==> src/rtl/tray_current_driver.sv <==
// Tray current driver: ramps the motor drive level toward the commanded current.
// Optional soft-start stepping is enabled by defining TRAY_SOFT_START_EN.
module tray_current_driver #(
  parameter int RAMP_DIV      = 64,
  parameter int SETTLE_CYCLES = 256,
  parameter int PWM_PRESCALE  = 4
) (
  input  logic       clk,
  input  logic       rst_n,
  input  logic       cmd_valid,
  output logic       cmd_ready,
  input  logic [1:0] action,
  input  logic [3:0] aicou,
  input  logic [1:0] main_station,
  output logic       pwm_out,
  output logic [3:0] cur_level,
  output logic       drv_busy,
  output logic       done,
  output logic       abort,
  output logic       cmd_err
);

  typedef enum logic [1:0] {
    IDLE,
    RAMP,
    SETTLE,
    DONE
  } state_t;

  localparam int SW = (SETTLE_CYCLES > 1) ? $clog2(SETTLE_CYCLES) : 1;
  localparam int PW = (PWM_PRESCALE > 1) ? $clog2(PWM_PRESCALE) : 1;
  localparam logic [SW-1:0] SET_MAX = SW'(SETTLE_CYCLES - 1);
  localparam logic [SW-1:0] SET_ONE = SW'(1);
  localparam logic [PW-1:0] PRE_MAX = PW'(PWM_PRESCALE - 1);
  localparam logic [PW-1:0] PRE_ONE = PW'(1);

  if (RAMP_DIV < 1 || SETTLE_CYCLES < 1 || PWM_PRESCALE < 1) begin : g_bad_cfg
    $error("tray_current_driver: parameters must be >= 1");
  end

  state_t        r_state;
  state_t        w_state_nxt;
  logic [3:0]    r_level;
  logic [3:0]    w_level_nxt;
  logic [3:0]    r_target;
  logic [3:0]    w_target_nxt;
  logic [SW-1:0] r_set;
  logic [SW-1:0] w_set_nxt;
  logic          r_err;
  logic          w_err_nxt;
  logic          r_abort;
  logic          w_abort_nxt;
  logic          w_pwr_on;
  logic          w_acc;

`ifdef TRAY_SOFT_START_EN
  localparam int RW = (RAMP_DIV > 1) ? $clog2(RAMP_DIV) : 1;
  localparam logic [RW-1:0] RAMP_MAX = RW'(RAMP_DIV - 1);
  localparam logic [RW-1:0] RAMP_ONE = RW'(1);

  logic [RW-1:0] r_ramp;
  logic [RW-1:0] w_ramp_nxt;
  logic [3:0]    w_step;

  assign w_step = (r_level < r_target) ? r_level + 4'd1 : r_level - 4'd1;
`endif

  logic [PW-1:0] r_pre;
  logic [3:0]    r_pwm_cnt;
  logic          r_pwm;

  assign w_pwr_on  = (main_station == 2'b11);
  assign cmd_ready = (r_state == IDLE) && !w_pwr_on;
  assign w_acc     = cmd_valid && cmd_ready;
  assign drv_busy  = (r_state != IDLE);
  assign done      = (r_state == DONE);
  assign cmd_err   = done && r_err;
  assign abort     = r_abort;
  assign cur_level = r_level;
  assign pwm_out   = r_pwm;

  always_ff @(posedge clk or negedge rst_n) begin
    if (!rst_n) r_state <= IDLE;
    else        r_state <= w_state_nxt;
  end

  always_comb begin
    w_state_nxt  = r_state;
    w_level_nxt  = r_level;
    w_target_nxt = r_target;
    w_set_nxt    = '0;
    w_err_nxt    = r_err;
    w_abort_nxt  = 1'b0;
`ifdef TRAY_SOFT_START_EN
    w_ramp_nxt   = '0;
`endif
    if (w_pwr_on) begin
      // Power on kills any command; only a busy driver reports it.
      w_state_nxt  = IDLE;
      w_level_nxt  = 4'd0;
      w_target_nxt = 4'd0;
      w_err_nxt    = 1'b0;
      w_abort_nxt  = drv_busy;
    end else begin
      unique case (r_state)
        IDLE: begin
          if (w_acc) begin
            unique case (1'b1)
              (action == 2'b01): begin
                w_target_nxt = aicou;
                w_err_nxt    = 1'b0;
                w_state_nxt  = RAMP;
              end
              (action == 2'b00): begin
                w_target_nxt = 4'd0;
                w_err_nxt    = 1'b0;
                w_state_nxt  = RAMP;
              end
              default: begin
                w_err_nxt    = 1'b1;
                w_state_nxt  = DONE;
              end
            endcase
          end
        end
        RAMP: begin
`ifdef TRAY_SOFT_START_EN
          if (r_level == r_target) begin
            w_state_nxt = SETTLE;
          end else if (r_ramp == RAMP_MAX) begin
            w_level_nxt = w_step;
            if (w_step == r_target) w_state_nxt = SETTLE;
          end else begin
            w_ramp_nxt = r_ramp + RAMP_ONE;
          end
`else
          w_level_nxt = r_target;
          w_state_nxt = SETTLE;
`endif
        end
        SETTLE: begin
          if (r_set == SET_MAX) w_state_nxt = DONE;
          else                  w_set_nxt   = r_set + SET_ONE;
        end
        DONE: begin
          w_state_nxt = IDLE;
        end
        default: begin
          w_state_nxt = IDLE;
        end
      endcase
    end
  end

  always_ff @(posedge clk or negedge rst_n) begin
    if (!rst_n) begin
      r_level  <= 4'd0;
      r_target <= 4'd0;
      r_set    <= '0;
      r_err    <= 1'b0;
      r_abort  <= 1'b0;
`ifdef TRAY_SOFT_START_EN
      r_ramp   <= '0;
`endif
    end else begin
      r_level  <= w_level_nxt;
      r_target <= w_target_nxt;
      r_set    <= w_set_nxt;
      r_err    <= w_err_nxt;
      r_abort  <= w_abort_nxt;
`ifdef TRAY_SOFT_START_EN
      r_ramp   <= w_ramp_nxt;
`endif
    end
  end

  // PWM timebase free-runs; level 0 keeps the pad low, 15 gives 15/16.
  always_ff @(posedge clk or negedge rst_n) begin
    if (!rst_n) begin
      r_pre     <= '0;
      r_pwm_cnt <= 4'd0;
      r_pwm     <= 1'b0;
    end else begin
      if (r_pre == PRE_MAX) begin
        r_pre     <= '0;
        r_pwm_cnt <= r_pwm_cnt + 4'd1;
      end else begin
        r_pre     <= r_pre + PRE_ONE;
      end
      r_pwm <= (r_pwm_cnt < r_level);
    end
  end

endmodule

==> config.mk <==
export PLATFORM = asap7
export DESIGN_NAME = tray_current_driver
export DESIGN_NICKNAME = d
export VERILOG_FILES = /design/src/rtl/tray_current_driver.sv
export SDC_FILE = /design/constraint.sdc
export NUM_CORES = 1
export LEC_CHECK = 0
export BUFFER_PORTS_ARGS = -buffer_cell BUFx4_ASAP7_75t_R
export CAP_MARGIN = 20
export CORE_ASPECT_RATIO = 0.6
export CORE_UTILIZATION = 50
export CORNER = BC
export CTS_CLUSTER_SIZE = 16
export DETAILED_ROUTE_END_ITERATION = 10
export PLACE_DENSITY = 0.79
export RECOVER_POWER = 25
export SYNTH_ARGS = -nofsm -noshare
export SYNTH_HDL_FRONTEND = slang
export SYNTH_SLANG_ARGS = --single-unit
==> constraint.sdc <==
# times in ps, capacitances in fF
create_clock -name clk -period 510 [get_ports clk]
set_input_delay 25.5 -clock clk [delete_from_list [all_inputs] [get_ports clk]]
set_output_delay 25.5 -clock clk [all_outputs]
set_load 1 [all_outputs]
==> flow_metrics.tcl, run 1 <==
set metrics [dict create \
    routedWlPerCell_um 1.368 \
    finalCriticalPeriod_ps 184.6 \
    synthTopCellsByArea "DFFASRHQNx1, AND3x1, NAND2x1, OA211x2, NOR2x1" \
    synth_common_cells "DFFASRHQNx1, INVx1, AND3x1, NAND2x1, NOR2x1" \
    fin_ws_ps 325.4 \
    initial_core_util_pct 51.89 \
    grt_pass1_wl_um 474 \
    postPlaceCellArea_um2 22.60 \
    htreeDepth 1 \
    drc 0 \
    globalRouteOverflowTotal 0 \
    gr-max-usage-layer "M2" \
    ff_latch_area_um2 10.24 \
    fin_nets 182 \
    synthesis.instances 120 \
    route.m4.wl_um 21 \
    drt-initial-drc-count 18 \
    drv_cap 0 \
    synth-seq-cells 27 \
    synth_top_cell_by_area "DFFASRHQNx1" \
    critPathMaxFanout 5 \
    multi_input_area_um2 7.494 \
    run_status "complete, no violations" \
    post_drt_via_cell_ratio 5.775 \
    setup_viol 0 \
    grt_util_m3_pct 11.46 \
    wirelength_um 279 \
    detailed_place_hpwl_um 214 \
    hold_viol 0 \
    rsz0062_at_grt "false" \
    yosysWarnings 1 \
    vias 1178 \
    grt_usage_pct 5.577 \
    end_kind "flip-flop" \
    power_uw 228.0 \
    crit_type "reg -> reg" \
    path_clk_slew_ps 32 \
    fin_crit_sh_pct 36.19 \
    ys_types 21 \
    relSlewSlack_pct 73.09 \
    avgSynthCellArea_um2 0.1554 \
    p_leak_nw 10.80 \
    num_io_pins 21 \
    yosysTopAreaCellShare_pct 54.89 \
    dieHeight_um 6.730 \
    setup_tns_ps 0 \
    r2r-end "r_set[7]$_DFF_PN0_" \
    dieArea_um2 66.52 \
    drt_first_pass_iters 2 \
    wl_m3_um 136 \
    rrSetupSlack_ps 325 \
    wl_m2_um 111 \
    grt_pass1_vias 1120 \
    final.setup_skew_ps 3.747 \
    portBuffers 20 \
    vdd_drop_max_v 0.002477 \
    async_reset_ff_share_pct 100.0 \
    yosysMostFrequentCell "DFFASRHQNx1" \
    grt_start_max_net_pins 28 \
    slew_violations 0 \
    area_growth_pct 23.77 \
    fill_cells 182 \
    grt_use_m2_pct 12.26 \
    yosysSeqAreaShare_pct 54.89 \
    whs_ps 7.072 \
    r2r_cells 4 \
    cts_buffers 3 \
    drtAntennaViolNets 0 \
    cts.sinks 27 \
    place_congestion 0.5030 \
    rows 17 \
    max_freq_ghz 5.418 \
    syn-cell-area_um2 18.65 \
    p_per_area_nw_per_um2 9878 \
    clk_latency_ps 37 \
    max_slew.worst_pin.slew_ps 86.11 \
    cts_root_buffer "BUFx2" \
    start_kind "flip-flop" \
    chipWidth_um 9.884 \
    drive_gt1_share_pct 32.94 \
    n_antenna_cell 0 \
    core_um2 35.94 \
    regToRegStartpoint "r_set[0]$_DFF_PN0_" \
    synth_ff_type "DFFASRHQNx1" \
    clockBufferDepth 2 \
    fin_area_um2 23.08 \
    critPathRequiredTime_ps 536 \
    cts_tree "done" \
    dp_slack_ps 330.1 \
    hold_class "in -> async" \
    critPathArrivalTime_ps 210 \
    grt_use_m4_pct 2.200 \
]
-- routing by layer --
metal / share of wire [%] / vias up
M1: - / 464
M2: 40 / 660
M3: 49 / 45
M4: 7.5 / 9
M5: 3.2 / 0
M6: 0 / 0
M7: 0 / -
-- cell families after synthesis --
group	after synthesis	share of synthesized area, %
buffers and inverters	18	4.691
flip-flops	27	54.89
AO/OA/AOI/OAI	19	11.26
AND/OR/NAND/NOR	48	23.06
adder cells (fa/ha/maj)	1	0.7037
XOR/XNOR	6	5.160
other	1	0.2346
-- stage by stage --
step / cells / util (%)
finish: 204 / 64.22
detailed placement: 197 / 62.88
floorplan: 146 / -
CTS: 202 / 63.89
global route: 204 / 64.22
global placement: 197 / 62.88
-- how the worst max path moves through the flow --
| stage | slack (ps) | from | end | cells after the start |
|---|---|---|---|---|
| 4_1_cts | 325 | r_set[0]$_DFF_PN0_ | r_set[7]$_DFF_PN0_ | 4 |
| 3_5_place_dp | 330 | r_set[0]$_DFF_PN0_ | r_set[7]$_DFF_PN0_ | 4 |
| 2_1_floorplan | 336 | r_set[0]$_DFF_PN0_ | r_set[7]$_DFF_PN0_ | 4 |
| 5_1_grt | 322 | r_set[0]$_DFF_PN0_ | r_set[7]$_DFF_PN0_ | 4 |
| 3_3_place_gp | 334 | r_set[0]$_DFF_PN0_ | r_set[7]$_DFF_PN0_ | 4 |
| 6_report | 325 | r_set[0]$_DFF_PN0_ | r_set[7]$_DFF_PN0_ | 4 |
-- sequential cells by signal, indices dropped and copies added, names as in the netlist --
| register | count |
|---|---|
| r_set | 8 |
| r_err | 1 |
| pwm_out | 1 |
| r_target | 4 |
| r_state | 2 |
| r_pwm_cnt | 4 |
| r_pre | 2 |
| cur_level | 4 |
| abort | 1 |
-- layout make-up --
| cell class | count | area share (%) |
|---|---|---|
| Sequential cell | 27 | 44.35 |
| Multi-Input combinational cell | 74 | 32.47 |
| Timing Repair Buffer | 23 | 9.665 |
| Tie cell | 27 | 5.117 |
| Tap cell | 34 | 4.296 |
| Inverter | 15 | 2.843 |
| Clock buffer | 4 | 1.263 |
-- layout by cell type, fill, tap and decap left out --
cell	count
AND2x2	5
OR2x4	1
OR2x2	2
AO21x1	2
OA21x2	6
DFFASRHQNx1	27
AND3x1	13
INVx1	15
OAI21x1	3
XOR2x2	3
NOR2x1	8
TIEHIx1	27
XNOR2x2	3
AO221x1	1
OR5x1	1
BUFx2	8
NAND2x1	12
BUFx4	19
OA211x2	7
OR3x4	1
OR3x1	5
MAJx2	1
-- repair_timing --
| action | CTS | global route |
|---|---|---|
| hold buffers | 1 | 2 |
| setup endpoints to repair | 0 | 0 |
| setup buffers | 0 | 0 |
| gates resized for setup | 0 | 0 |
| endpoints found under the hold margin | 27 | 1 |
-- report_power, final --
group / switching (mW) / internal, mW / total, mW
registers: 0.0194 / 0.0815 / 0.101
logic: 0.0385 / 0.0549 / 0.0935
clock network: 0.0231 / 0.0106 / 0.0336
total: 0.0809 / 0.147 / 0.228
-- worst max-delay path, stage by stage (launching register included) --
cell,delay (ps)
DFFASRHQNx1,59
OR5x1,45
OR3x1,29
XOR2x2,27
AND2x2,14
(Power assumes the default switching activity.)
==> run 2: changes to the inputs <==
==> constraint.sdc (replaced) <==
# times in ps, capacitances in fF
create_clock -name clk -period 190 [get_ports clk]
set_input_delay 9.5 -clock clk [delete_from_list [all_inputs] [get_ports clk]]
set_output_delay 9.5 -clock clk [all_outputs]
set_load 1 [all_outputs]
==> flow_metrics.tcl, run 2 (synthesis results as in run 1) <==
set metrics [dict create \
    chipWidth_um 9.884 \
    routedWlPerCell_um 1.363 \
    run_status "complete, no violations" \
    dieHeight_um 6.730 \
    initial_core_util_pct 51.89 \
    drt_first_pass_iters 3 \
    hold_viol 0 \
    grt_pass1_wl_um 511 \
    fin_nets 193 \
    clockBufferDepth 2 \
    cts_buffers 3 \
    htreeDepth 1 \
    rsz0062_at_grt "false" \
    critPathArrivalTime_ps 200 \
    wirelength_um 293 \
    finalCriticalPeriod_ps 174.8 \
    fin_crit_sh_pct 91.97 \
    place_congestion 0.5357 \
    drive_gt1_share_pct 37.02 \
    end_kind "flip-flop" \
    portBuffers 20 \
    num_io_pins 21 \
    relSlewSlack_pct 72.02 \
    cts_tree "done" \
    crit_path_start "r_set[2]$_DFF_PN0_" \
    rows 17 \
    detailed_place_hpwl_um 228.1 \
    rrSetupSlack_ps 15 \
    hold_class "in -> async" \
    drtAntennaViolNets 0 \
    regToRegStartpoint "r_set[2]$_DFF_PN0_" \
    layout.cells.non_filler 215 \
    cts_setup_buffers 0 \
    grt_start_max_net_pins 28 \
    dieArea_um2 66.52 \
    drv_cap 0 \
    dp_cells 201 \
    area_growth_pct 29.40 \
    drc 0 \
    max_freq_ghz 5.722 \
    vdd_drop_max_v 0.006285 \
    critPathMaxFanout 4 \
    largest_reg_flops 8 \
    path_clk_slew_ps 32 \
    vias 1236 \
    p_leak_nw 11.75 \
    globalRouteOverflowTotal 0 \
    grt_usage_pct 6.043 \
    r2r_cells 4 \
    p_per_area_nw_per_um2 27500 \
    post_drt_via_cell_ratio 5.749 \
    n_antenna_cell 0 \
    core_um2 35.94 \
    setup_tns_ps 0 \
    drt-initial-drc-count 20 \
    layout_common_cells "DFFASRHQNx1, TIEHIx1, BUFx4" \
    max_slew.worst_pin.slew_ps 89.53 \
    top_register "r_set" \
    final.setup_skew_ps 2.907 \
    start_kind "flip-flop" \
    grt_pass1_vias 1189 \
    cts.sinks 27 \
    critPathRequiredTime_ps 215 \
    crit_type "reg -> reg" \
    clk_latency_ps 37 \
    fill_cells 194 \
    slew_violations 0 \
    whs_ps 4.809 \
    cts_root_buffer "BUFx2" \
    setup_viol 0 \
]
==> run 2: critical path, stage by stage, from the launching register on <==
cell	delay, ps
DFFASRHQNx1	53
OR5x1	40
OR3x1	29
XOR2x2	27
AND2x2	14
==> run 2: power by group <==
group          leakage [nW]  internal (mW)  total, mW  switching (mW)
combinational          8.48          0.163      0.283           0.120
sequential             2.91          0.219      0.260          0.0415
clock                 0.359         0.0576      0.121          0.0633
total                  11.7          0.439      0.664           0.225
==> run 2: per-layer routing <==
metal  GRT usage (%)  wire length, um  vias to the layer above
M6                 0                0                        0
M7                 0                0                        -
M4             2.812               30                       11
M2             12.63              109                      680
M5             1.719                9                        0
M3             12.42              144                       59
M1                 -                -                      486
==> run 2: final timing paths <==
check / endpoint
setup reg to reg: r_set[7]$_DFF_PN0_
hold reg to reg: r_pre[0]$_DFF_PN0_
setup / recovery: r_set[7]$_DFF_PN0_
min in group clk: r_err$_DFFE_PN0P_
max in group asynchronous: r_state[0]$_DFFE_PN0P_
hold / removal: r_pwm_cnt[2]$_DFFE_PN0P_
==> run 2: per-stage QoR <==
stage	instance area (um2)	setup WS, ps	power [mW]	util, %
2_1_floorplan	19.79	15.73	0.4481	-
3_3_place_gp	22.95	24.08	0.5372	63.85
3_5_place_dp	22.95	20.63	0.5427	63.85
4_1_cts	24.13	14.60	0.6661	67.14
5_1_grt	24.13	10.73	0.6875	67.14
6_report	24.13	15.25	0.6637	67.14
==> run 2: timing repair <==
action,CTS,global route
gates resized for setup,0,0
hold endpoints to repair,32,0
hold buffers,10,0
==> run 2: layout make-up <==
| type | count | area [um2] | share of cell area, % |
|---|---|---|---|
| tap | 34 | 0.9914 | 4.109 |
| timing repair buffer | 34 | 3.120 | 12.93 |
| inverter | 15 | 0.6561 | 2.719 |
| sequential | 27 | 10.24 | 42.42 |
| clock buffer | 4 | 0.4520 | 1.873 |
| multi-input combinational | 74 | 7.494 | 31.06 |
| tie | 27 | 1.181 | 4.894 |
==> run 3: changes to the inputs <==
--- a/config.mk
+++ b/config.mk
@@ -5,14 +5,16 @@
 export SDC_FILE = /design/constraint.sdc
 export NUM_CORES = 1
 export LEC_CHECK = 0
+export ABC_AREA = 1
 export BUFFER_PORTS_ARGS = -buffer_cell BUFx4_ASAP7_75t_R
 export CAP_MARGIN = 20
 export CORE_ASPECT_RATIO = 0.6
 export CORE_UTILIZATION = 50
 export CORNER = BC
+export CTS_CLUSTER_DIAMETER = 40
 export CTS_CLUSTER_SIZE = 16
 export DETAILED_ROUTE_END_ITERATION = 10
-export PLACE_DENSITY = 0.79
+export PLACE_DENSITY = 0.78
 export RECOVER_POWER = 25
 export SYNTH_ARGS = -nofsm -noshare
 export SYNTH_HDL_FRONTEND = slang
==> flow_metrics.tcl, run 3 <==
set metrics [dict create \
    run_status "complete, no violations" \
    synth_common_cells "DFFASRHQNx1, NAND2x1, INVx1, NOR2x1" \
    place_congestion 0.5167 \
    synth_top_cell_by_area "DFFASRHQNx1" \
    drt-initial-drc-count 17 \
    path_cells "AND2x2, AND2x2, BUFx4" \
    n_antenna_cell 0 \
    drtAntennaViolNets 0 \
    syn-cell-area_um2 21.62 \
    ctsResizeCount 0 \
    dieHeight_um 7.093 \
    synth_ff_type "DFFASRHQNx1" \
    cts_buffers 3 \
    avgSynthCellArea_um2 0.1471 \
    area_growth_pct 24.75 \
    yosysTopAreaCellShare_pct 47.34 \
    yosysSeqAreaShare_pct 47.34 \
    largest_reg_flops 8 \
    async_reset_ff_share_pct 100.0 \
    chipWidth_um 10.49 \
    post_drt_via_cell_ratio 5.588 \
    wl_m2_um 130 \
    synthesis.instances 147 \
    p_leak_nw 12.93 \
    globalRouteOverflowTotal 0 \
    route.m4.wl_um 22 \
    cts.sinks 27 \
    cts_tree "done" \
    synthTopCellsByArea "DFFASRHQNx1, NAND2x1, NOR2x1, XOR2x2, INVx1" \
    setup_viol 0 \
    hold_class "in -> async" \
    yosysWarnings 1 \
    dp_slack_ps 32.82 \
    synth-seq-cells 27 \
    clk_latency_ps 40 \
    final_core_util_pct 65.88 \
    hold_viol 0 \
    final.setup_skew_ps 5.672 \
    crit_type "reg -> out" \
    portBuffers 20 \
    grt_start_max_net_pins 28 \
    finalCriticalPeriod_ps 177.3 \
    detailed_place_hpwl_um 260.5 \
    critPathRequiredTime_ps 181 \
    grt_pass1_vias 1344 \
    critPathArrivalTime_ps 168 \
    grt_usage_pct 5.984 \
    cpPeakStageDelay_ps 60 \
    end_kind "output port" \
    cts_root_buffer "BUFx2" \
    start_kind "flip-flop" \
    vdd_drop_max_v 0.005192 \
    drv_cap 0 \
    rows 18 \
    routedWlPerCell_um 1.376 \
    fin_nets 221 \
    ys_types 23 \
    yosysMostFrequentCell "DFFASRHQNx1" \
    drc 0 \
    initial_core_util_pct 52.81 \
    p_per_area_nw_per_um2 21960 \
    max_slew.worst_pin.slew_ps 90.57 \
    whs_ps 1.722 \
    grt_pass1_wl_um 571 \
    dieArea_um2 74.40 \
    drive_gt1_share_pct 29.67 \
    fin_crit_sh_pct 93.30 \
    num_io_pins 21 \
    max_freq_ghz 5.641 \
    clockBufferDepth 2 \
    setup_tns_ps 0 \
    cp_common_cell "AND2x2" \
    wl_m3_um 164 \
    vias 1369 \
    relSlewSlack_pct 71.70 \
    critPathMaxFanout 5 \
    core_um2 40.94 \
    htreeDepth 1 \
    rsz0062_at_grt "false" \
    fin_ws_ps 12.73 \
    slew_violations 0 \
    fill_cells 208 \
    wirelength_um 337 \
    path_clk_slew_ps 37 \
    slowest_stage "DFFASRHQNx1" \
    top_register "r_set" \
    drt_first_pass_iters 2 \
    layout_common_cells "DFFASRHQNx1, TIEHIx1, NAND2x1" \
]
-- run 3: logic make-up after synthesis --
| logic type | share of synthesized area (%) |
|---|---|
| compound gates | 8.766 |
| xor+xnor | 7.417 |
| fa+ha+maj | 1.214 |
| buf+inv | 6.069 |
| flops | 47.34 |
| other cells | 0.2023 |
| simple gates | 29.00 |
-- run 3: where the power goes --
group          internal [mW]  switching [mW]
registers              0.199          0.0357
logic                  0.126           0.137
clock network         0.0256          0.0694
total                  0.351           0.242
-- run 3: what timing repair did --
item                      4_1_cts  5_1_grt
setup buffers                   0        0
hold buffers                    9        3
hold endpoints to repair       33        2
-- run 3: area by class of cell --
type	instances	area (um2)	area share (%)
sequential	27	10.24	37.95
multi-input combinational	94	10.03	37.19
timing repair buffer	33	3.003	11.14
tie	27	1.181	4.378
inverter	24	1.166	4.324
tap	36	1.050	3.892
clock buffer	3	0.2187	0.8108
clock inverter	1	0.08748	0.3243
-- run 3: per-stage QoR --
| step | power, mW | instances | cell area (um2) |
|---|---|---|---|
| 2_1_floorplan | 0.4238 | 173 | 22.76 |
| 3_3_place_gp | 0.4884 | 229 | 25.79 |
| 3_5_place_dp | 0.4932 | 229 | 25.79 |
| 4_1_cts | 0.5936 | 242 | 26.75 |
| 5_1_grt | 0.6129 | 245 | 26.97 |
| 6_report | 0.5924 | 245 | 26.97 |
-- run 3: final timing paths --
| kind | slack (ps) | from | depth (start not counted) | to |
|---|---|---|---|---|
| setup reg to reg | 25 | r_state[0]$_DFFE_PN0P_ | 6 | r_target[2]$_DFFE_PN0P_ |
| min in group clk | 6 | aicou[3] | 5 | r_target[3]$_DFFE_PN0P_ |
| max in group asynchronous | 161 | rst_n | 3 | r_set[1]$_DFF_PN0_ |
| hold / removal | 2 | rst_n | 3 | pwm_out$_DFF_PN0_ |
| hold reg to reg | 36 | r_pre[0]$_DFF_PN0_ | 0 | r_pre[0]$_DFF_PN0_ |
| setup / recovery | 13 | r_state[0]$_DFFE_PN0P_ | 3 | cmd_ready |
-- run 3: critical path, delay by kind of cell, from the launching register on --
| family | cells | cell delay (ps) |
|---|---|---|
| simple gates | 2 | 49 |
| flops | 1 | 60 |
| buf+inv | 1 | 18 |
-- run 3: per-layer routing --
layer	track usage [%]	up-vias	part of all wire, %
M2	12.99	760	39
M6	0	0	0
M1	-	539	-
M7	0	-	0
M3	11.98	53	49
M5	2.175	0	5.6
M4	2.283	17	6.5
